The PDK used here is ASAP7 with modified .lib files: the timing, capacitance and power values were changed, while the .lef, .gds and wire RC files are unchanged. All results below are for the modified .lib, and differ from what the original PDK gives.

==> config.mk <==
export PLATFORM = asap7
export DESIGN_NAME = handshake_tx
export DESIGN_NICKNAME = d
export VERILOG_FILES = /design/src/rtl/handshake_tx.sv
export SDC_FILE = /design/constraint.sdc
export NUM_CORES = 1
export LEC_CHECK = 0
export BUFFER_PORTS_ARGS = -buffer_cell BUFx2_ASAP7_75t_R
export CAP_MARGIN = 20
export CORE_MARGIN = 2
export CORE_UTILIZATION = 24
export CORNER = WC
export DETAILED_ROUTE_END_ITERATION = 12
export GPL_ROUTABILITY_DRIVEN = 1
export PLACE_DENSITY = 0.47
export SETUP_SLACK_MARGIN = 10.0
export SKIP_LAST_GASP = 1
export SYNTH_ARGS = -nofsm -noshare
export SYNTH_HDL_FRONTEND = slang
export SYNTH_SLANG_ARGS = --single-unit
export WC_NLDM_LIB_FILES = /design/modified/asap7sc7p5t_AO_RVT_SS_nldm_211120.lib /design/modified/asap7sc7p5t_INVBUF_RVT_SS_nldm_220122.lib /design/modified/asap7sc7p5t_OA_RVT_SS_nldm_211120.lib /design/modified/asap7sc7p5t_SIMPLE_RVT_SS_nldm_211120.lib /design/modified/asap7sc7p5t_SEQ_RVT_SS_nldm_220123.lib
==> constraint.sdc <==
# times in ps, capacitances in fF
create_clock -name clk -period 280 [get_ports clk]
set_input_delay 28 -clock clk [delete_from_list [all_inputs] [get_ports clk]]
set_output_delay 28 -clock clk [all_outputs]
set_load 5 [all_outputs]
==> src/rtl/handshake_tx.sv <==
// -----------------------------------------------------------------------------
// handshake_tx
//
// Sending end of a 4-phase req/ack handshake that moves a WIDTH-bit word into
// another clock domain. The payload is captured on the accepting edge of a
// one-cycle `send` strobe. It is then held, together with `req`, until the
// receiver acknowledges. The asynchronous `ack` return is brought into the
// `clk` domain through a SYNC_STAGES-deep flop chain.
//
// Ports
//   clk      in   system clock, rising edge
//   rst_n    in   asynchronous active-low reset
//   send     in   one-cycle request to transfer din
//   din      in   payload, sampled only on the accepting edge
//   clr_err  in   synchronous clear of the sticky error flag
//   ack      in   acknowledge from the far domain (asynchronous)
//   req      out  handshake request level (flop output)
//   dout     out  registered payload, stable while a transfer is in flight
//   busy     out  high whenever a transfer is in progress
//   done     out  one-cycle pulse in the first idle cycle after completion
//   err      out  sticky protocol-error flag
//
// SYNC_STAGES must be 2 or more.
// -----------------------------------------------------------------------------
module handshake_tx #(
    parameter int WIDTH       = 8,
    parameter int SYNC_STAGES = 2
) (
    input  logic             clk,
    input  logic             rst_n,
    input  logic             send,
    input  logic [WIDTH-1:0] din,
    input  logic             clr_err,
    input  logic             ack,
    output logic             req,
    output logic [WIDTH-1:0] dout,
    output logic             busy,
    output logic             done,
    output logic             err
);

    typedef enum logic [1:0] {
        IDLE = 2'd0,
        REQ  = 2'd1,
        REL  = 2'd2
    } state_t;

    state_t                 state_q, state_d;
    logic                   req_q, req_d;
    logic [WIDTH-1:0]       dout_q, dout_d;
    logic                   done_q, done_d;
    logic                   err_q, err_d;
    logic                   err_set;
    logic [SYNC_STAGES-1:0] ack_sync_q, ack_sync_d;
    logic                   ack_s;

    // Synchronizer chain: stage 0 samples the raw ack. Each later stage
    // samples its predecessor. Only the last stage is seen by the FSM.
    assign ack_sync_d[0] = ack;
    generate
        for (genvar gi = 1; gi < SYNC_STAGES; gi++) begin : g_sync
            assign ack_sync_d[gi] = ack_sync_q[gi-1];
        end
    endgenerate

    assign ack_s = ack_sync_q[SYNC_STAGES-1];

    always_comb begin
        state_d = state_q;
        req_d   = req_q;
        dout_d  = dout_q;
        done_d  = 1'b0;
        err_set = 1'b0;

        case (state_q)
            IDLE: begin
                if (send) begin
                    if (ack_s) begin
                        // The receiver is still acknowledging something, so
                        // starting a new transfer would break the 4-phase
                        // sequence. Drop the send and flag the violation.
                        err_set = 1'b1;
                    end else begin
                        dout_d  = din;
                        req_d   = 1'b1;
                        state_d = REQ;
                    end
                end
            end
            REQ: begin
                if (send) err_set = 1'b1;
                if (ack_s) begin
                    req_d   = 1'b0;
                    state_d = REL;
                end
            end
            REL: begin
                if (send) err_set = 1'b1;
                if (!ack_s) begin
                    state_d = IDLE;
                    done_d  = 1'b1;
                end
            end
            default: begin
                state_d = IDLE;
                req_d   = 1'b0;
            end
        endcase

        // Set takes priority over clear, so an error raised in the same cycle
        // as clr_err is not lost.
        if (err_set)      err_d = 1'b1;
        else if (clr_err) err_d = 1'b0;
        else              err_d = err_q;
    end

    always_ff @(posedge clk or negedge rst_n) begin
        if (!rst_n) begin
            state_q    <= IDLE;
            req_q      <= 1'b0;
            dout_q     <= '0;
            done_q     <= 1'b0;
            err_q      <= 1'b0;
            ack_sync_q <= '0;
        end else begin
            state_q    <= state_d;
            req_q      <= req_d;
            dout_q     <= dout_d;
            done_q     <= done_d;
            err_q      <= err_d;
            ack_sync_q <= ack_sync_d;
        end
    end

    assign req  = req_q;
    assign dout = dout_q;
    assign done = done_q;
    assign err  = err_q;
    assign busy = (state_q != IDLE);

endmodule

==> asap7_excerpts/config.mk <==
# Excerpt of asap7/config.mk
# The design's config.mk overrides what is set with ?=.
export DONT_USE_CELLS          = *x1p*_ASAP7* *xp*_ASAP7*
export DONT_USE_CELLS          += SDF* ICG*
export IO_PLACER_H             ?= M4
export IO_PLACER_V             ?= M5
export MIN_ROUTING_LAYER       ?= M2
export MIN_CLK_ROUTING_LAYER   ?= M4
export MAX_ROUTING_LAYER       ?= M7
==> asap7_excerpts/tech.lef <==
# Excerpt of asap7/lef/asap7_tech_1x_201209.lef
LAYER M2
  TYPE ROUTING ;
  DIRECTION HORIZONTAL ;
  WIDTH 0.018 ;
  PITCH 0.045 0.036 ;
END M2
LAYER M3
  TYPE ROUTING ;
  DIRECTION VERTICAL ;
  PITCH 0.036 ;
  WIDTH 0.018 ;
END M3
LAYER M4
  TYPE ROUTING ;
  DIRECTION HORIZONTAL ;
  PITCH 0.048 ;
  WIDTH 0.024 ;
END M4
LAYER M5
  TYPE ROUTING ;
  DIRECTION VERTICAL ;
  PITCH 0.048 ;
  WIDTH 0.024 ;
END M5
LAYER M6
  TYPE ROUTING ;
  DIRECTION HORIZONTAL ;
  PITCH 0.064 ;
  WIDTH 0.032 ;
END M6
LAYER M7
  TYPE ROUTING ;
  DIRECTION VERTICAL ;
  PITCH 0.064 ;
  WIDTH 0.032 ;
  TYPE ROUTING ;
  DIRECTION VERTICAL ;
END M7
# Excerpt of asap7/lef/asap7sc7p5t_28_R_1x_220121a.lef
SITE asap7sc7p5t
  CLASS CORE ;
  SIZE 0.054 BY 0.270 ;
END asap7sc7p5t
==> asap7_excerpts/setRC.tcl <==
# Excerpt of asap7/setRC.tcl
# kohm/um and fF/um, for estimates until the routed wires are extracted.
set_layer_rc -layer M2 -resistance 4.62311E-02 -capacitance 1.84542E-01
set_layer_rc -layer M3 -resistance 3.63251E-02 -capacitance 1.53955E-01
set_layer_rc -layer M4 -resistance 2.03083E-02 -capacitance 1.89434E-01
set_layer_rc -layer M5 -resistance 1.93005E-02 -capacitance 1.71593E-01
set_layer_rc -layer M6 -resistance 1.18619E-02 -capacitance 1.76146E-01
set_layer_rc -layer M7 -resistance 1.25311E-02 -capacitance 1.47030E-01
set_wire_rc -signal -resistance 3.23151E-02 -capacitance 1.73323E-01
set_wire_rc -clock -resistance 5.13971E-02 -capacitance 1.44549E-01
==> asap7_excerpts/modified/cells.lib <==
/* modified .lib: these are not the original PDK's values */
/* Excerpt of the modified library that the flow read. It holds, for a selection of cell families,
   the type with the most instances after synthesis of run 1. Some cells of the worst setup path
   after layout of run 1 are included. Delay tables are given for some arcs of that path, cut to the
   rows and columns near its slews and loads. Further tables are examples, with their first few
   index points only. All files have the units and conditions of the first. Other cells, attributes
   and tables are omitted. */
/* /design/modified/asap7sc7p5t_AO_RVT_SS_nldm_211120.lib (modified) */
library (asap7sc7p5t_AO_RVT_SS_nldm_211120) {
  delay_model : table_lookup;
  capacitive_load_unit (1,ff);
  leakage_power_unit : "1pW";
  time_unit : "1ps";
  voltage_unit : "1V";
  nom_voltage : 0.63;
  lu_table_template (delay_template_7x7_x1) {
    variable_1 : input_net_transition;
    variable_2 : total_output_net_capacitance;
  }
  power_lut_template (power_template_7x7_x1) {
    variable_1 : input_transition_time;
    variable_2 : total_output_net_capacitance;
  }
  cell (AO21x1_ASAP7_75t_R) {
    area : 0.08748;
    leakage_power () {
      value : 2138.06;
    }
    pin (Y) {
      direction : output;
      function : "(A1 * A2) + (B)";
      max_capacitance : 46.08;
      timing () {
        related_pin : "A2";
        timing_sense : positive_unate;
        timing_type : combinational;
        cell_rise (delay_template_7x7_x1) {
          index_1 ("10, 20, 40");
          index_2 ("0.72, 1.44");
          values ( \
            "19.7209, 23.6871", \
            "22.2106, 26.1685", \
            "26.4485, 30.4429" \
          );
        }
      }
      internal_power () {
        related_pin : "B";
        when : "(!A1 * !A2)";
        rise_power (power_template_7x7_x1) {
          index_1 ("5, 10");
          index_2 ("0.72, 1.44");
          values ( \
            "0.0957782, 0.0989202", \
            "0.0930038, 0.0962674" \
          );
        }
      }
    }
    pin (A1) {
      direction : input;
      capacitance : 0.421895;
    }
    pin (A2) {
      direction : input;
      capacitance : 0.433167;
    }
    pin (B) {
      direction : input;
      capacitance : 0.433896;
    }
  }
}
/* /design/modified/asap7sc7p5t_INVBUF_RVT_SS_nldm_220122.lib (modified) */
library (asap7sc7p5t_INVBUF_RVT_SS_nldm_211120) {
  lu_table_template (delay_template_7x7_x1) {
    variable_1 : input_net_transition;
    variable_2 : total_output_net_capacitance;
  }
  cell (BUFx2_ASAP7_75t_R) {
    area : 0.0729;
    leakage_power () {
      value : 2451.67;
    }
    pin (Y) {
      direction : output;
      function : "A";
      max_capacitance : 92.16;
    }
    pin (A) {
      direction : input;
      capacitance : 0.369745;
    }
  }
  cell (BUFx6f_ASAP7_75t_R) {
    area : 0.1458;
    pin (Y) {
      direction : output;
      function : "A";
      max_capacitance : 184.32;
      timing () {
        related_pin : "A";
        timing_sense : positive_unate;
        timing_type : combinational;
        cell_rise (delay_template_7x7_x1) {
          index_1 ("40, 80, 160");
          index_2 ("2.88, 5.76");
          values ( \
            "22.8755, 25.4881", \
            "29.3742, 32.123", \
            "38.5363, 41.5089" \
          );
        }
      }
    }
    pin (A) {
      direction : input;
      capacitance : 0.817045;
    }
  }
  cell (INVx1_ASAP7_75t_R) {
    area : 0.04374;
    leakage_power () {
      value : 466.724;
    }
    pin (Y) {
      direction : output;
      function : "!A";
      max_capacitance : 46.08;
      timing () {
        related_pin : "A";
        timing_sense : negative_unate;
        timing_type : combinational;
        cell_rise (delay_template_7x7_x1) {
          index_1 ("5, 10, 20");
          index_2 ("0.72, 1.44");
          values ( \
            "7.55138, 11.1137", \
            "8.89618, 12.4831", \
            "11.5596, 15.2219" \
          );
        }
      }
    }
    pin (A) {
      direction : input;
      capacitance : 0.515102;
    }
  }
}
/* /design/modified/asap7sc7p5t_OA_RVT_SS_nldm_211120.lib (modified) */
library (asap7sc7p5t_OA_RVT_SS_nldm_211120) {
  lu_table_template (delay_template_7x7_x1) {
    variable_1 : input_net_transition;
    variable_2 : total_output_net_capacitance;
  }
  cell (OAI22x1_ASAP7_75t_R) {
    area : 0.1458;
    leakage_power () {
      value : 1638.21;
    }
    pin (Y) {
      direction : output;
      function : "(!A1 * !A2) + (!B1 * !B2)";
      max_capacitance : 46.08;
      timing () {
        related_pin : "A1";
        timing_sense : negative_unate;
        timing_type : combinational;
        cell_rise (delay_template_7x7_x1) {
          index_1 ("5, 10, 20");
          index_2 ("0.72, 1.44");
          values ( \
            "18.5214, 24.253", \
            "19.9565, 25.7505", \
            "22.7872, 28.5529" \
          );
        }
      }
    }
    pin (A1) {
      direction : input;
      capacitance : 0.838417;
    }
    pin (A2) {
      direction : input;
      capacitance : 0.956071;
    }
    pin (B1) {
      direction : input;
      capacitance : 0.765148;
    }
    pin (B2) {
      direction : input;
      capacitance : 0.882699;
    }
  }
}
/* /design/modified/asap7sc7p5t_SIMPLE_RVT_SS_nldm_211120.lib (modified) */
library (asap7sc7p5t_SIMPLE_RVT_SS_nldm_211120) {
  lu_table_template (delay_template_7x7_x1) {
    variable_1 : input_net_transition;
    variable_2 : total_output_net_capacitance;
  }
  power_lut_template (power_template_7x7_x1) {
    variable_1 : input_transition_time;
    variable_2 : total_output_net_capacitance;
  }
  cell (AND3x1_ASAP7_75t_R) {
    area : 0.08748;
    leakage_power () {
      value : 2126;
    }
    pin (Y) {
      direction : output;
      function : "(A * B * C)";
      max_capacitance : 46.08;
    }
    pin (A) {
      direction : input;
      capacitance : 0.592561;
    }
    pin (B) {
      direction : input;
      capacitance : 0.552024;
    }
    pin (C) {
      direction : input;
      capacitance : 0.55117;
    }
  }
  cell (AND4x2_ASAP7_75t_R) {
    area : 0.11664;
    pin (Y) {
      direction : output;
      function : "(A * B * C * D)";
      max_capacitance : 92.16;
      timing () {
        related_pin : "C";
        timing_sense : positive_unate;
        timing_type : combinational;
        cell_rise (delay_template_7x7_x1) {
          index_1 ("20, 40");
          index_2 ("1.44, 2.88");
          values ( \
            "66.3802, 75.3209", \
            "71.1526, 80.1059" \
          );
        }
      }
    }
    pin (A) {
      direction : input;
      capacitance : 0.596071;
    }
    pin (B) {
      direction : input;
      capacitance : 0.550957;
    }
    pin (C) {
      direction : input;
      capacitance : 0.547037;
    }
    pin (D) {
      direction : input;
      capacitance : 0.566124;
    }
  }
  cell (NAND2x1_ASAP7_75t_R) {
    area : 0.08748;
    leakage_power () {
      value : 1183.08;
    }
    pin (Y) {
      direction : output;
      function : "(!A) + (!B)";
      max_capacitance : 46.08;
      timing () {
        related_pin : "A";
        timing_sense : negative_unate;
        timing_type : combinational;
        cell_rise (delay_template_7x7_x1) {
          index_1 ("5, 10");
          index_2 ("0.72, 1.44");
          values ( \
            "9.96349, 13.1228", \
            "11.0579, 14.2443" \
          );
        }
      }
    }
    pin (A) {
      direction : input;
      capacitance : 0.739919;
    }
    pin (B) {
      direction : input;
      capacitance : 0.739555;
    }
  }
  cell (NOR2x1_ASAP7_75t_R) {
    area : 0.08748;
    leakage_power () {
      value : 1474.26;
    }
    pin (Y) {
      direction : output;
      function : "(!A * !B)";
      max_capacitance : 46.08;
      timing () {
        related_pin : "A";
        timing_sense : negative_unate;
        timing_type : combinational;
        cell_rise (delay_template_7x7_x1) {
          index_1 ("5, 10");
          index_2 ("0.72, 1.44, 2.88");
          values ( \
            "12.2713, 16.3634, 24.4583", \
            "13.7076, 17.83, 25.9582" \
          );
        }
      }
      internal_power () {
        related_pin : "B";
        rise_power (power_template_7x7_x1) {
          index_1 ("5, 10, 20");
          index_2 ("0.72, 1.44, 2.88");
          values ( \
            "0.236363, 0.239803, 0.241692", \
            "0.230026, 0.234152, 0.237604", \
            "0.224913, 0.22827, 0.233424" \
          );
        }
      }
    }
    pin (A) {
      direction : input;
      capacitance : 0.73336;
    }
    pin (B) {
      direction : input;
      capacitance : 0.74541;
    }
  }
  cell (TIEHIx1_ASAP7_75t_R) {
    area : 0.04374;
    leakage_power () {
      value : 0.993098;
    }
    pin (H) {
      direction : output;
      function : "1";
    }
  }
  cell (XNOR2x2_ASAP7_75t_R) {
    area : 0.16038;
    leakage_power () {
      value : 2623.97;
    }
    pin (Y) {
      direction : output;
      function : "(A * B) + (!A * !B)";
      max_capacitance : 92.16;
      timing () {
        related_pin : "A";
        timing_sense : positive_unate;
        timing_type : combinational;
        when : "B";
        cell_rise (delay_template_7x7_x1) {
          index_1 ("5, 10");
          index_2 ("1.44, 2.88");
          values ( \
            "33.5149, 39.7001", \
            "34.9058, 41.0932" \
          );
        }
      }
    }
    pin (A) {
      direction : input;
      capacitance : 0.893169;
    }
    pin (B) {
      direction : input;
      capacitance : 0.850203;
    }
  }
}
/* /design/modified/asap7sc7p5t_SEQ_RVT_SS_nldm_220123.lib (modified) */
library (asap7sc7p5t_SEQ_RVT_SS_nldm_220123) {
  lu_table_template (delay_template_7x7) {
    variable_1 : input_net_transition;
    variable_2 : total_output_net_capacitance;
  }
  power_lut_template (passive_power_template_7x1) {
    variable_1 : input_transition_time;
  }
  cell (DFFASRHQNx1_ASAP7_75t_R) {
    area : 0.37908;
    leakage_power () {
      value : 4124.52;
    }
    pin (QN) {
      direction : output;
      function : "IQN";
      max_capacitance : 46.08;
      timing () {
        related_pin : "CLK";
        timing_sense : non_unate;
        timing_type : rising_edge;
        cell_rise (delay_template_7x7) {
          index_1 ("10, 20, 40");
          index_2 ("1.44, 2.88");
          values ( \
            "72.5888, 84.0456", \
            "75.756, 87.2143", \
            "81.6396, 93.0954" \
          );
        }
      }
    }
    pin (CLK) {
      direction : input;
      capacitance : 0.347186;
      internal_power () {
        when : "(!D * !RESETN * !SETN * !QN)";
        rise_power (passive_power_template_7x1) {
          index_1 ("5, 10, 20");
          values ( \
            "0.212268, 0.210696, 0.208206" \
          );
        }
      }
    }
    pin (D) {
      direction : input;
      capacitance : 0.422249;
    }
    pin (RESETN) {
      direction : input;
      capacitance : 0.56322;
    }
    pin (SETN) {
      direction : input;
      capacitance : 0.821128;
    }
    ff (IQN,IQNN) {
      clear : "!SETN";
      clocked_on : "CLK";
      next_state : "!D";
      preset : "!RESETN";
    }
  }
}
The following results are with the modified .lib, not the original.
# ---- Use of the excerpt's cells after synthesis of run 1
# cell n area_um2
set synth_cells_by_type {}
lappend synth_cells_by_type {DFFASRHQNx1 15 5.686}
lappend synth_cells_by_type {INVx1 15 0.656}
lappend synth_cells_by_type {AO21x1 8 0.700}
lappend synth_cells_by_type {NOR2x1 8 0.700}
lappend synth_cells_by_type {BUFx2 8 0.583}
lappend synth_cells_by_type {BUFx6f 3 0.437}
lappend synth_cells_by_type {AND3x1 2 0.175}
lappend synth_cells_by_type {NAND2x1 2 0.175}
lappend synth_cells_by_type {XNOR2x2 1 0.160}
lappend synth_cells_by_type {OAI22x1 1 0.146}
lappend synth_cells_by_type {AND4x2 1 0.117}
lappend synth_cells_by_type {TIEHIx1 1 0.044}
lappend synth_cells_by_type {{types not in the excerpt (5)} 5 0.714}
lappend synth_cells_by_type {{all cells} 70 10.293}

# ---- Slew, load and delay along the final worst setup path of run 1
# With extracted wires. A load is pins plus wire; the timer also models wire resistance, so a delay can differ from the table's value at that load.
dict set report layout_launch {
  kind {flip-flop to flip-flop}
  launch_clk_at_ps 39.6
}
# cell arc edge_in_out wire_delay_in_ps in_slew_ps fanout load_cap_fF arc_delay_ps
set layout_path_arcs {}
lappend layout_path_arcs {DFFASRHQNx1 {CLK -> QN} {rise -> rise} 0.0 23.8 2 1.54 77.6}
lappend layout_path_arcs {AND4x2 {C -> Y} {rise -> rise} 0.1 36.5 3 2.40 76.2}
lappend layout_path_arcs {BUFx6f {A -> Y} {rise -> rise} 0.2 40.3 8 5.44 25.1}
lappend layout_path_arcs {AO21x1 {A2 -> Y} {rise -> rise} 0.5 14.2 1 0.63 20.3}
dict set report layout_capture {
  arrival_ps 239.6
  t_required_ps 294.7
  slack_ps 55.1
}

The following results are with the modified .lib, not the original.
==> impl_metrics.csv, run 1 <==
group,metric,value,unit
status,status,"complete, no violations",
critical_path,timing.critical_path.required,295,ps
power_and_ir_drop,power.share.switching,0.3264,
yosys,synthesis.area_per_instance,0.1470,µm²
placement,io_buffers,24,
job,cap_violations,0,
timing,post_route_minimum_period,224.9,ps
power_and_ir_drop,cellInternalPower,103.8,µW
routing,final_routed_wirelength,200,µm
cells_and_area,num-nets-final,124,
yosys,postSynth.topFlopCell,"DFFASRHQNx1_ASAP7_75t_R",
critical_path,reg2reg_slack,55,ps
floorplanning,boundaryPins,25,
clock_network,tritoncts.num_buffers,3,
routing,dr_wl_m4,30,µm
timing,timing.final.hold_violations,0,
clock_network,cts.htree.levels,1,
power_and_ir_drop,max-vdd-ir-drop,2.762,mV
timing,tightestPinTransition,64.67,ps
clock_network,clk_path_buf_depth,2,
power_and_ir_drop,power_frac_comb,0.433,
routing,drtAntennaViolNets,0,
timing,final_max_slew_viol_count,0,
critical_path,worstReg2RegEnd,"dout[6]$_DFFE_PN0P_",
critical_path,critical_path_cell_count,3,
clock_network,cts_post_setup_buffers_inserted,0,
placement,globalplace.congestion,0.4891,
power_and_ir_drop,seqPwrFrac,0.389,
cells_and_area,synthToLayoutAreaGrowth,36.98,%
critical_path,cp_top_family,"flip-flops",
power_and_ir_drop,power_density,10940,nW/µm²
floorplanning,floorplan.initialDensity,0.2558,
critical_path,worstPathArrival,240,ps
yosys,summed_instance_area_of_the_synthesized_netlist,10.29,µm²
power_and_ir_drop,static-leakage-power,0.1397,µW
placement,placed_cells_incl_taps,147,
floorplanning,die_w,10.55,µm
clock_network,clkSlewWorstSetupHoldPaths,24,ps
cells_and_area,drive_gt1_frac,0.3818,
critical_path,slowest_delay,78,ps
yosys,seq_area_frac_synth,0.5524,
floorplanning,design.core.area,40.24,µm²
timing,achievable-frequency,4447,MHz
critical_path,critical_path_peak_fanout,8,
yosys,netlist_instances,70,
yosys,synth_cell_type_count,17,
grt,grt_pass1_wl,320,µm
grt,grtUsageTotal,0.02317,
routing,dr.pass1.iters,2,
power_and_ir_drop,p_clk_frac,0.178,
cells_and_area,num_antenna_cells,0,
critical_path,cpMaxStageDelayCell,"DFFASRHQNx1_ASAP7_75t_R",
routing,num_vias,641,
routing,m3_length,74,µm
critical_path,timing.critical_path.to_type,"flop",
min_path,holdPathEnd,"dout[1]$_DFFE_PN0P_",
yosys,synth-seq-cells,15,
timing,rsz0062_at_grt,"false",
yosys,synth-async-reset-ratio,1.000,
yosys,portion_of_synthesized_cell_area_occupied_by_the_leading_cell_type,0.5524,
timing,totalNegativeSetupSlack,0,ps
floorplanning,die_height,10.55,µm
min_path,timing.hold.worst.start,"din[1]",
min_path,hp-class,"input port to flop",
power_and_ir_drop,switchingPower,50.35,µW
routing,post_drt_wl_per_cell,1.282,µm
grt,globalRoute.totalOverflow,0,
clock_network,clk-insertion-delay-late,40,ps
yosys,ys.warnings.count,1,
grt,grt_max_degree,16,
yosys,yosys-top-cells-area,"DFFASRHQNx1_ASAP7_75t_R, AO21x1_ASAP7_75t_R, NOR2x1_ASAP7_75t_R",
clock_network,cts.sinks,15,
critical_path,critical_path_class,"flop to flop",
timing,max-slew-margin-rel,0.7979,
routing,post-route-drc-count,0,
cells_and_area,final_cell_count_no_fill,156,
yosys,netlist_top_cells_count,"DFFASRHQNx1_ASAP7_75t_R, INVx1_ASAP7_75t_R, AO21x1_ASAP7_75t_R, BUFx2_ASAP7_75t_R, NOR2x1_ASAP7_75t_R",
critical_path,start_kind,"flop",
cells_and_area,fillerInstances,209,
placement,hpwl,163.9,µm
timing,finClkSkew,2.577,ps
critical_path,cells_along_the_critical_path,"AND4x2 > BUFx6f > AO21x1",
critical_path,timing.rr.start,"state_q[0]$_DFFE_PN0P_",
clock_network,root_buffer,"BUFx2_ASAP7_75t_R",
floorplanning,placement_rows,23,
critical_path,rr_worst_depth,3,
grt,number_of_global_route_vias_before_repair,647,
routing,iter_0_drt_violations,4,
floorplanning,die_area,111.3,µm²
clock_network,clock_tree_from_tritoncts,"done",
min_path,holdPathStages,2,
routing,vias_per_cell,4.109,
critical_path,cp_num_buf_inv,1,
timing,setup_viol,0,
routing,m2Wirelength,85,µm
yosys,synth_area_leader_cell,"DFFASRHQNx1_ASAP7_75t_R",
timing,layout_worst_path_cycle_share,0.8032,
## per-stage QoR
| stage | hold slack (ps) | worst slack, ps | total power, µW | utilization | cell area [µm²] |
|---|---|---|---|---|---|
| after floorplan | 3.990 | 9.900 | 118.0 | - | 10.91 |
| after detailed placement | 29.47 | 56.76 | 127.7 | 0.3341 | 13.44 |
| final | 4.833 | 55.11 | 154.2 | 0.3504 | 14.10 |
| after CTS | 1.692 | 54.22 | 156.4 | 0.3486 | 14.03 |
| after global routing | 1.388 | 48.93 | 161.4 | 0.3504 | 14.10 |
| after global placement | 29.63 | 59.44 | 127.5 | 0.3341 | 13.44 |
## final cells by class
cell class	instances	area (µm²)	area share
clock buffers	4	0.2916	0.02068
inverters	15	0.6561	0.04654
multi-input cells	27	2.624	0.1861
flip-flops and latches	15	5.686	0.4033
well taps	46	1.341	0.09514
tie cells	15	0.6561	0.04654
repair buffers	34	2.843	0.2017
## metal layers
metal / track usage / vias up / part of all wire
M1: - / 267 / -
M2: 0.04738 / 326 / 0.43
M3: 0.03454 / 34 / 0.37
M4: 0.02355 / 14 / 0.15
M5: 0.01080 / 0 / 0.050
M6: 0 / 0 / 0
M7: 0 / - / 0
## power groups by stage
| stage | logic (µW) | clock network [µW] | registers (µW) |
|---|---|---|---|
| floorplan | 57.6 | 0 | 60.4 |
| global placement | 66.7 | 0 | 60.9 |
| detailed placement | 66.6 | 0 | 61.0 |
| CTS | 67.7 | 28.5 | 60.2 |
| global route | 70.3 | 30.4 | 60.7 |
| finish | 66.8 | 27.4 | 60.0 |
## cells by family after synthesis
family                 count (synthesis)  synth area share
other                                  1          0.004249
XOR/XNOR                               1           0.01558
AO/OA/AOI/OAI                         13            0.1261
AND/OR/NAND/NOR                       13            0.1133
flip-flops                            15            0.5524
buffers and inverters                 27            0.1884
## worst max-delay path by stage
stage / start / to / slack (ps)
after floorplan: ack_sync_q[1]$_DFF_PN0_ / dout[7]$_DFFE_PN0P_ / 10
after global placement: ack_sync_q[1]$_DFF_PN0_ / dout[7]$_DFFE_PN0P_ / 59
after detailed placement: state_q[0]$_DFFE_PN0P_ / dout[4]$_DFFE_PN0P_ / 57
after CTS: state_q[0]$_DFFE_PN0P_ / dout[6]$_DFFE_PN0P_ / 54
after global routing: state_q[0]$_DFFE_PN0P_ / dout[6]$_DFFE_PN0P_ / 49
final: state_q[0]$_DFFE_PN0P_ / dout[6]$_DFFE_PN0P_ / 55
## worst reg2reg max path, stage by stage, from the launching register on
cell	delay (ps)
DFFASRHQNx1_ASAP7_75t_R	78
AND4x2_ASAP7_75t_R	76
BUFx6f_ASAP7_75t_R	25
AO21x1_ASAP7_75t_R	21
## sequential cells by signal, summed over array words and instances (netlist names)
register,cells
dout,8
ack_sync_q,2
state_q,2
done,1
err,1
req,1
## layout by cell type (no fill, tap or decap), drive strengths merged
| master | count |
|---|---|
| XNOR2 | 1 |
| AND4 | 1 |
| INV | 15 |
| AND3 | 2 |
| OA211 | 1 |
| OA21 | 1 |
| TIEHI | 15 |
| BUF | 38 |
| AO32 | 1 |
| OAI22 | 1 |
| AO21 | 8 |
| NAND2 | 2 |
| DFFASRHQN | 15 |
| OAI21 | 1 |
| NOR2 | 8 |
## what timing repair did
action	CTS	global route
endpoints found under the hold margin	17	6
resized for setup	0	0
hold buffers	4	1
Power figures use the tool's default switching activity.
==> run 2, diff against run 1 <==
- clock period: 280 -> 225 ps (I/O delays scaled with it)
The following results are with the modified .lib, not the original.
==> run 2 against run 1 <==
Against the previous run: the flow now finishes with violations (setup timing); design area is 12% higher; sequential power grew 24%; hold slack gained 1.5 ps; worst setup slack worse by 58 ps; sequential cell count did not move; highest routed layer unchanged; first-iteration DRC count increased to 4.3 times the previous value; routed wire length increased by 2.0%; count of clock-buffer cells in the layout unchanged; combinational power grew 41%; non-clock buffer count rose by 12; core utilization rose by 4.1 points.
==> impl_metrics.csv, run 2 (synthesis gave the netlist of run 1 again) <==
group,metric,value,unit
cells_and_area,synthToLayoutAreaGrowth,53.12,%
floorplanning,design.core.area,40.24,µm²
routing,final_routed_wirelength,204,µm
routing,vias_per_cell,4.244,
critical_path,start_kind,"flop",
cells_and_area,stdcell_area,15.76,µm²
power_and_ir_drop,power_frac_comb,0.381,
grt,groute.layer.m4.usage,0.01486,
clock_network,cts.htree.levels,1,
routing,post_drt_wl_per_cell,1.214,µm
floorplanning,floorplan.initialDensity,0.2558,
timing,final_max_slew_viol_count,0,
clock_network,cts.sinks,15,
critical_path,critical_path_peak_fanout,11,
floorplanning,die_height,10.55,µm
floorplanning,placement_rows,23,
grt,grt_pass1_wl,336,µm
placement,io_buffers,24,
power_and_ir_drop,report.power.total,247.3,µW
cells_and_area,multi_input_comb_area,2.683,µm²
placement,dpl-instance-area,13.44,µm²
grt,grtUsageTotal,0.02386,
timing,rsz0062_at_grt,"true",
placement,globalplace.congestion,0.4871,
grt,grt_max_degree,16,
status,status,"finished with violations",
routing,iter_0_drt_violations,17,
cells_and_area,fillerInstances,210,
power_and_ir_drop,power_density,15690,nW/µm²
timing,achievable-frequency,4380,MHz
timing,final_critical_path_setup_slack,-3.316,ps
placement,placed_cells_incl_taps,147,
grt,number_of_global_route_vias_before_repair,750,
min_path,hp-class,"input port to flop",
clock_network,root_buffer,"BUFx2_ASAP7_75t_R",
clock_network,clkSlewWorstSetupHoldPaths,28,ps
grt,grt-busiest-layer,"M3",
timing,finClkSkew,3.501,ps
grt,m2_usage,0.03908,
floorplanning,boundaryPins,25,
floorplanning,die_w,10.55,µm
cells_and_area,drive_gt1_frac,0.4508,
critical_path,timing.critical_path.required,241,ps
timing,layout_worst_path_cycle_share,1.015,
cells_and_area,largest_register_ff_count,8,
grt,gr-usage-m3,0.04725,
cells_and_area,commonest_cells_after_routing_fill_and_taps_aside,"BUFx2_ASAP7_75t_R, INVx1_ASAP7_75t_R, DFFASRHQNx1_ASAP7_75t_R, TIEHIx1_ASAP7_75t_R, BUFx6f_ASAP7_75t_R",
power_and_ir_drop,static-leakage-power,0.1815,µW
timing,timing.final.hold_violations,0,
timing,setup_viol,4,
clock_network,tritoncts.num_buffers,3,
power_and_ir_drop,cellInternalPower,180.5,µW
floorplanning,die_area,111.3,µm²
routing,dr.pass1.iters,2,
clock_network,clk-insertion-delay-late,42,ps
status,failed_checks,"setup timing",
critical_path,timing.rr.start,"state_q[1]$_DFFE_PN0P_",
critical_path,worstPathArrival,245,ps
power_and_ir_drop,power.share.switching,0.2693,
cells_and_area,final_cell_count_no_fill,168,
power_and_ir_drop,switchingPower,66.60,µW
cells_and_area,layout.cells.most_common,"BUFx2_ASAP7_75t_R",
routing,num_vias,713,
power_and_ir_drop,p_clk_frac,0.317,
critical_path,cells_along_the_critical_path,"AND4x2 > BUFx6f > AO21x1",
timing,max-slew-margin-rel,0.8183,
timing,tightestPinTransition,58.15,ps
routing,drtAntennaViolNets,0,
grt,globalRoute.totalOverflow,0,
routing,post-route-drc-count,0,
timing,post_route_minimum_period,228.3,ps
min_path,timing.hold.worst.start,"send",
critical_path,cpMaxStageDelayCell,"DFFASRHQNx1_ASAP7_75t_R",
critical_path,worstSetupStartpoint,"state_q[1]$_DFFE_PN0P_",
cells_and_area,regArea,5.686,µm²
critical_path,timing.critical_path.to_type,"flop",
job,cap_violations,0,
cells_and_area,num-nets-final,136,
clock_network,clk_path_buf_depth,2,
cells_and_area,num_antenna_cells,0,
power_and_ir_drop,seqPwrFrac,0.302,
power_and_ir_drop,max-vdd-ir-drop,7.060,mV
clock_network,clock_tree_from_tritoncts,"done",
critical_path,slowest_delay,80,ps
critical_path,reg2reg_slack,-3,ps
placement,hpwl,161.2,µm
critical_path,critical_path_class,"flop to flop",
-- run 2: metal layers --
layer | routed length, µm | up-vias
M7 | 0 | -
M6 | 0 | 0
M1 | - | 291
M5 | 16 | 0
M2 | 67 | 367
M3 | 100 | 38
M4 | 19 | 17
-- run 2: repair_timing --
item | 4_1_cts | 5_1_grt
pin swaps | 2 | 0
setup endpoints to repair | 9 | 9
setup buffers | 0 | 4
hold buffers | 13 | 0
hold endpoints to repair | 24 | 0
resized for setup | 1 | 2
-- run 2: layout make-up --
cell class	count	share of cell area
Tie cell	15	0.04163
Tap cell	46	0.08511
Multi-Input combinational cell	27	0.1702
Inverter	15	0.04163
Timing Repair Buffer	46	0.2590
Sequential cell	15	0.3608
Clock buffer	4	0.04163
-- run 2: path summary, 6_finish.rpt --
kind,end,cells past startpoint
worst min-delay path,err$_DFFE_PN0P_,3
worst max-delay path,dout[1]$_DFFE_PN0P_,3
min in group asynchronous,dout[2]$_DFFE_PN0P_,3
max in group asynchronous,dout[5]$_DFFE_PN0P_,3
worst min register to register,ack_sync_q[1]$_DFF_PN0_,1
worst max register to register,dout[1]$_DFFE_PN0P_,3
-- run 2: through the flow --
stage	hold slack, ps	setup slack (ps)	util	setup TNS [ps]
6_report	6.375	-3.316	0.3917	-12.11
5_1_grt	4.609	-13.45	0.3917	-75.07
4_1_cts	3.676	-7.072	0.3743	-32.50
3_5_place_dp	24.03	0.8392	0.3341	0
3_3_place_gp	24.04	1.261	0.3341	0
2_1_floorplan	-1.510	-44.98	-	-340.9
-- run 2: critical path: cells and delay by family (launching register included) --
family                 cells  cell delay [ps]
DFF                        1               80
and+or+nand+nor            1               75
buffers and inverters      1               26
AOI/OAI and AO/OA          1               21
-- run 2: power groups by stage --
stage	registers (µW)	logic [µW]	clock network, µW
CTS	74.9	87.1	79.6
floorplan	75.1	75.0	0
finish	74.7	94.2	78.4
global placement	76.0	82.2	0
global route	75.4	98.8	81.3
detailed placement	76.0	82.8	0
==> run 3, diff against run 2 <==
- BUFFER_PORTS_ARGS: -buffer_cell BUFx2_ASAP7_75t_R -> -buffer_cell BUFx4_ASAP7_75t_R
The following results are with the modified .lib, not the original.
==> run 3 against run 2 <==
Against the previous run: the run still ends with setup timing unresolved; sequential cell count is the same; critical path depth grew 2; core utilization grew 0.58 points; first-iteration DRC count shrank 12%; sequential power is essentially flat; worst setup slack lost 2.4 ps; sequential share of layout area shrank 0.53 points; total power shrank 14%; design area grew 1.5%; hold slack lost 1.5 ps; combinational power grew 14%; global-route usage is essentially flat; critical path type unchanged.
==> impl_metrics.csv, run 3 (synthesis gave the netlist of run 1 again) <==
group,metric,value,unit
critical_path,critical_path_class,"flop to flop",
cells_and_area,drive_gt1_frac,0.4224,
status,failed_checks,"setup timing",
timing,post_route_minimum_period,230.7,ps
job,cap_violations,0,
critical_path,critical_path_peak_fanout,4,
cells_and_area,num_antenna_cells,0,
floorplanning,floorplan.initialDensity,0.2558,
timing,achievable-frequency,4335,MHz
placement,hpwl,162.7,µm
timing,layout_worst_path_cycle_share,1.025,
critical_path,cp_num_buf_inv,2,
floorplanning,placement_rows,23,
timing,timing.final.hold_violations,0,
floorplanning,die_area,111.3,µm²
critical_path,slowest_delay,83,ps
cells_and_area,layout.cells.most_common,"BUFx4_ASAP7_75t_R",
timing,setup_viol,8,
floorplanning,die_w,10.55,µm
routing,final_routed_wirelength,210,µm
min_path,hp-class,"input port to flop",
cells_and_area,num-nets-final,130,
power_and_ir_drop,static-leakage-power,0.2104,µW
critical_path,timing.critical_path.required,243,ps
timing,max-slew-margin-rel,0.8063,
timing,finClkSkew,2.284,ps
cells_and_area,stdcell_area,15.99,µm²
routing,num_vias,718,
grt,grt_max_degree,16,
critical_path,cpMaxStageDelayCell,"DFFASRHQNx1_ASAP7_75t_R",
cells_and_area,commonest_cells_after_routing_fill_and_taps_aside,"BUFx4_ASAP7_75t_R, INVx1_ASAP7_75t_R, DFFASRHQNx1_ASAP7_75t_R, TIEHIx1_ASAP7_75t_R, BUFx6f_ASAP7_75t_R",
timing,rsz0062_at_grt,"true",
critical_path,cells_along_the_critical_path,"AND4x2 > BUFx6f > BUFx12f > NAND2x2 > OA21x2",
placement,dpl-instance-area,14.14,µm²
clock_network,clock_tree_from_tritoncts,"done",
cells_and_area,largest_register_ff_count,8,
grt,grtUsageTotal,0.02424,
timing,tightestPinTransition,62.00,ps
power_and_ir_drop,power_density,13360,nW/µm²
placement,detailedPlace.worstSlack,-2.242,ps
placement,io_buffers,24,
grt,number_of_global_route_vias_before_repair,718,
grt,grt_pass1_wl,335,µm
timing,final_max_slew_viol_count,0,
routing,post_drt_wl_per_cell,1.296,µm
clock_network,tritoncts.num_buffers,3,
floorplanning,die_height,10.55,µm
critical_path,worstPathArrival,249,ps
routing,vias_per_cell,4.432,
routing,post-route-drc-count,0,
power_and_ir_drop,report.power.total,213.6,µW
clock_network,cts.sinks,15,
floorplanning,boundaryPins,25,
grt,globalRoute.totalOverflow,0,
timing,final_critical_path_setup_slack,-5.701,ps
floorplanning,design.core.area,40.24,µm²
critical_path,timing.critical_path.to_type,"flop",
clock_network,root_buffer,"BUFx2_ASAP7_75t_R",
routing,iter_0_drt_violations,15,
critical_path,cp_top_family,"flip-flops",
clock_network,clk-insertion-delay-late,40,ps
critical_path,start_kind,"flop",
cells_and_area,synthToLayoutAreaGrowth,55.39,%
routing,drtAntennaViolNets,0,
status,status,"finished with violations",
power_and_ir_drop,max-vdd-ir-drop,3.398,mV
routing,dr.pass1.iters,2,
clock_network,clk_path_buf_depth,2,
placement,globalplace.congestion,0.4788,
clock_network,clkSlewWorstSetupHoldPaths,26,ps
clock_network,cts.htree.levels,1,
## run 3: cell type report
class	count	area [µm²]
inverters	15	0.6561
clock buffers	3	0.2187
clock inverters	1	0.05832
multi-input cells	27	2.683
flip-flops and latches	15	5.686
repair buffers	40	4.695
well taps	46	1.341
fillers	216	24.25
tie cells	15	0.6561
## run 3: worst reg2reg max path: cells and delay by family, from the launching register on
| family | cells | stage delay [ps] |
|---|---|---|
| AOI/OAI and AO/OA | 1 | 34 |
| buffers and inverters | 2 | 36 |
| DFF | 1 | 83 |
| and+or+nand+nor | 2 | 55 |
## run 3: metrics by stage
step / setup TNS (ps) / hold slack [ps] / instances / utilization
CTS: -32.27 / 3.182 / 157 / 0.3710
floorplan: -340.9 / -1.510 / 84 / -
global placement: 0 / 25.98 / 147 / 0.3514
global route: -95.82 / 1.011 / 162 / 0.3975
detailed placement: -8.472 / 25.90 / 147 / 0.3514
finish: -38.67 / 4.888 / 162 / 0.3975
## run 3: what timing repair did
item                                   in CTS  in global routing
endpoints found under the hold margin      17                  0
hold buffers                                5                  0
pin swaps                                   2                  4
cloned                                      0                  1
setup endpoints to repair                   9                  9
gates resized for setup                     0                  7
setup buffers                               1                  4
## run 3: path summary, 6_finish.rpt
kind	start	endpoint	slack, ps	cells past startpoint
max	ack_sync_q[1]$_DFF_PN0_	dout[7]$_DFFE_PN0P_	-6	5
min	din[0]	dout[0]$_DFFE_PN0P_	5	2
max reg2reg	ack_sync_q[1]$_DFF_PN0_	dout[7]$_DFFE_PN0P_	-6	5
min reg2reg	ack_sync_q[0]$_DFF_PN0_	ack_sync_q[1]$_DFF_PN0_	54	1
max in group asynchronous	rst_n	dout[6]$_DFFE_PN0P_	190	3
min in group asynchronous	rst_n	dout[2]$_DFFE_PN0P_	15	3
## run 3: report_power, final
| group | total, µW | internal, µW | switching (µW) |
|---|---|---|---|
| Sequential | 74.9 | 68.2 | 6.62 |
| Combinational | 107 | 63.8 | 42.8 |
| Clock | 32.0 | 15.2 | 16.8 |
## run 3: routing by layer
layer	track usage	share of wire	up-vias	wire length (µm)
M5	0.01639	0.10	0	21
M2	0.03907	0.33	377	69
M7	0	0	-	0
M6	0	0	0	0
M3	0.04836	0.48	42	101
M4	0.01558	0.081	20	17
M1	-	-	279	-
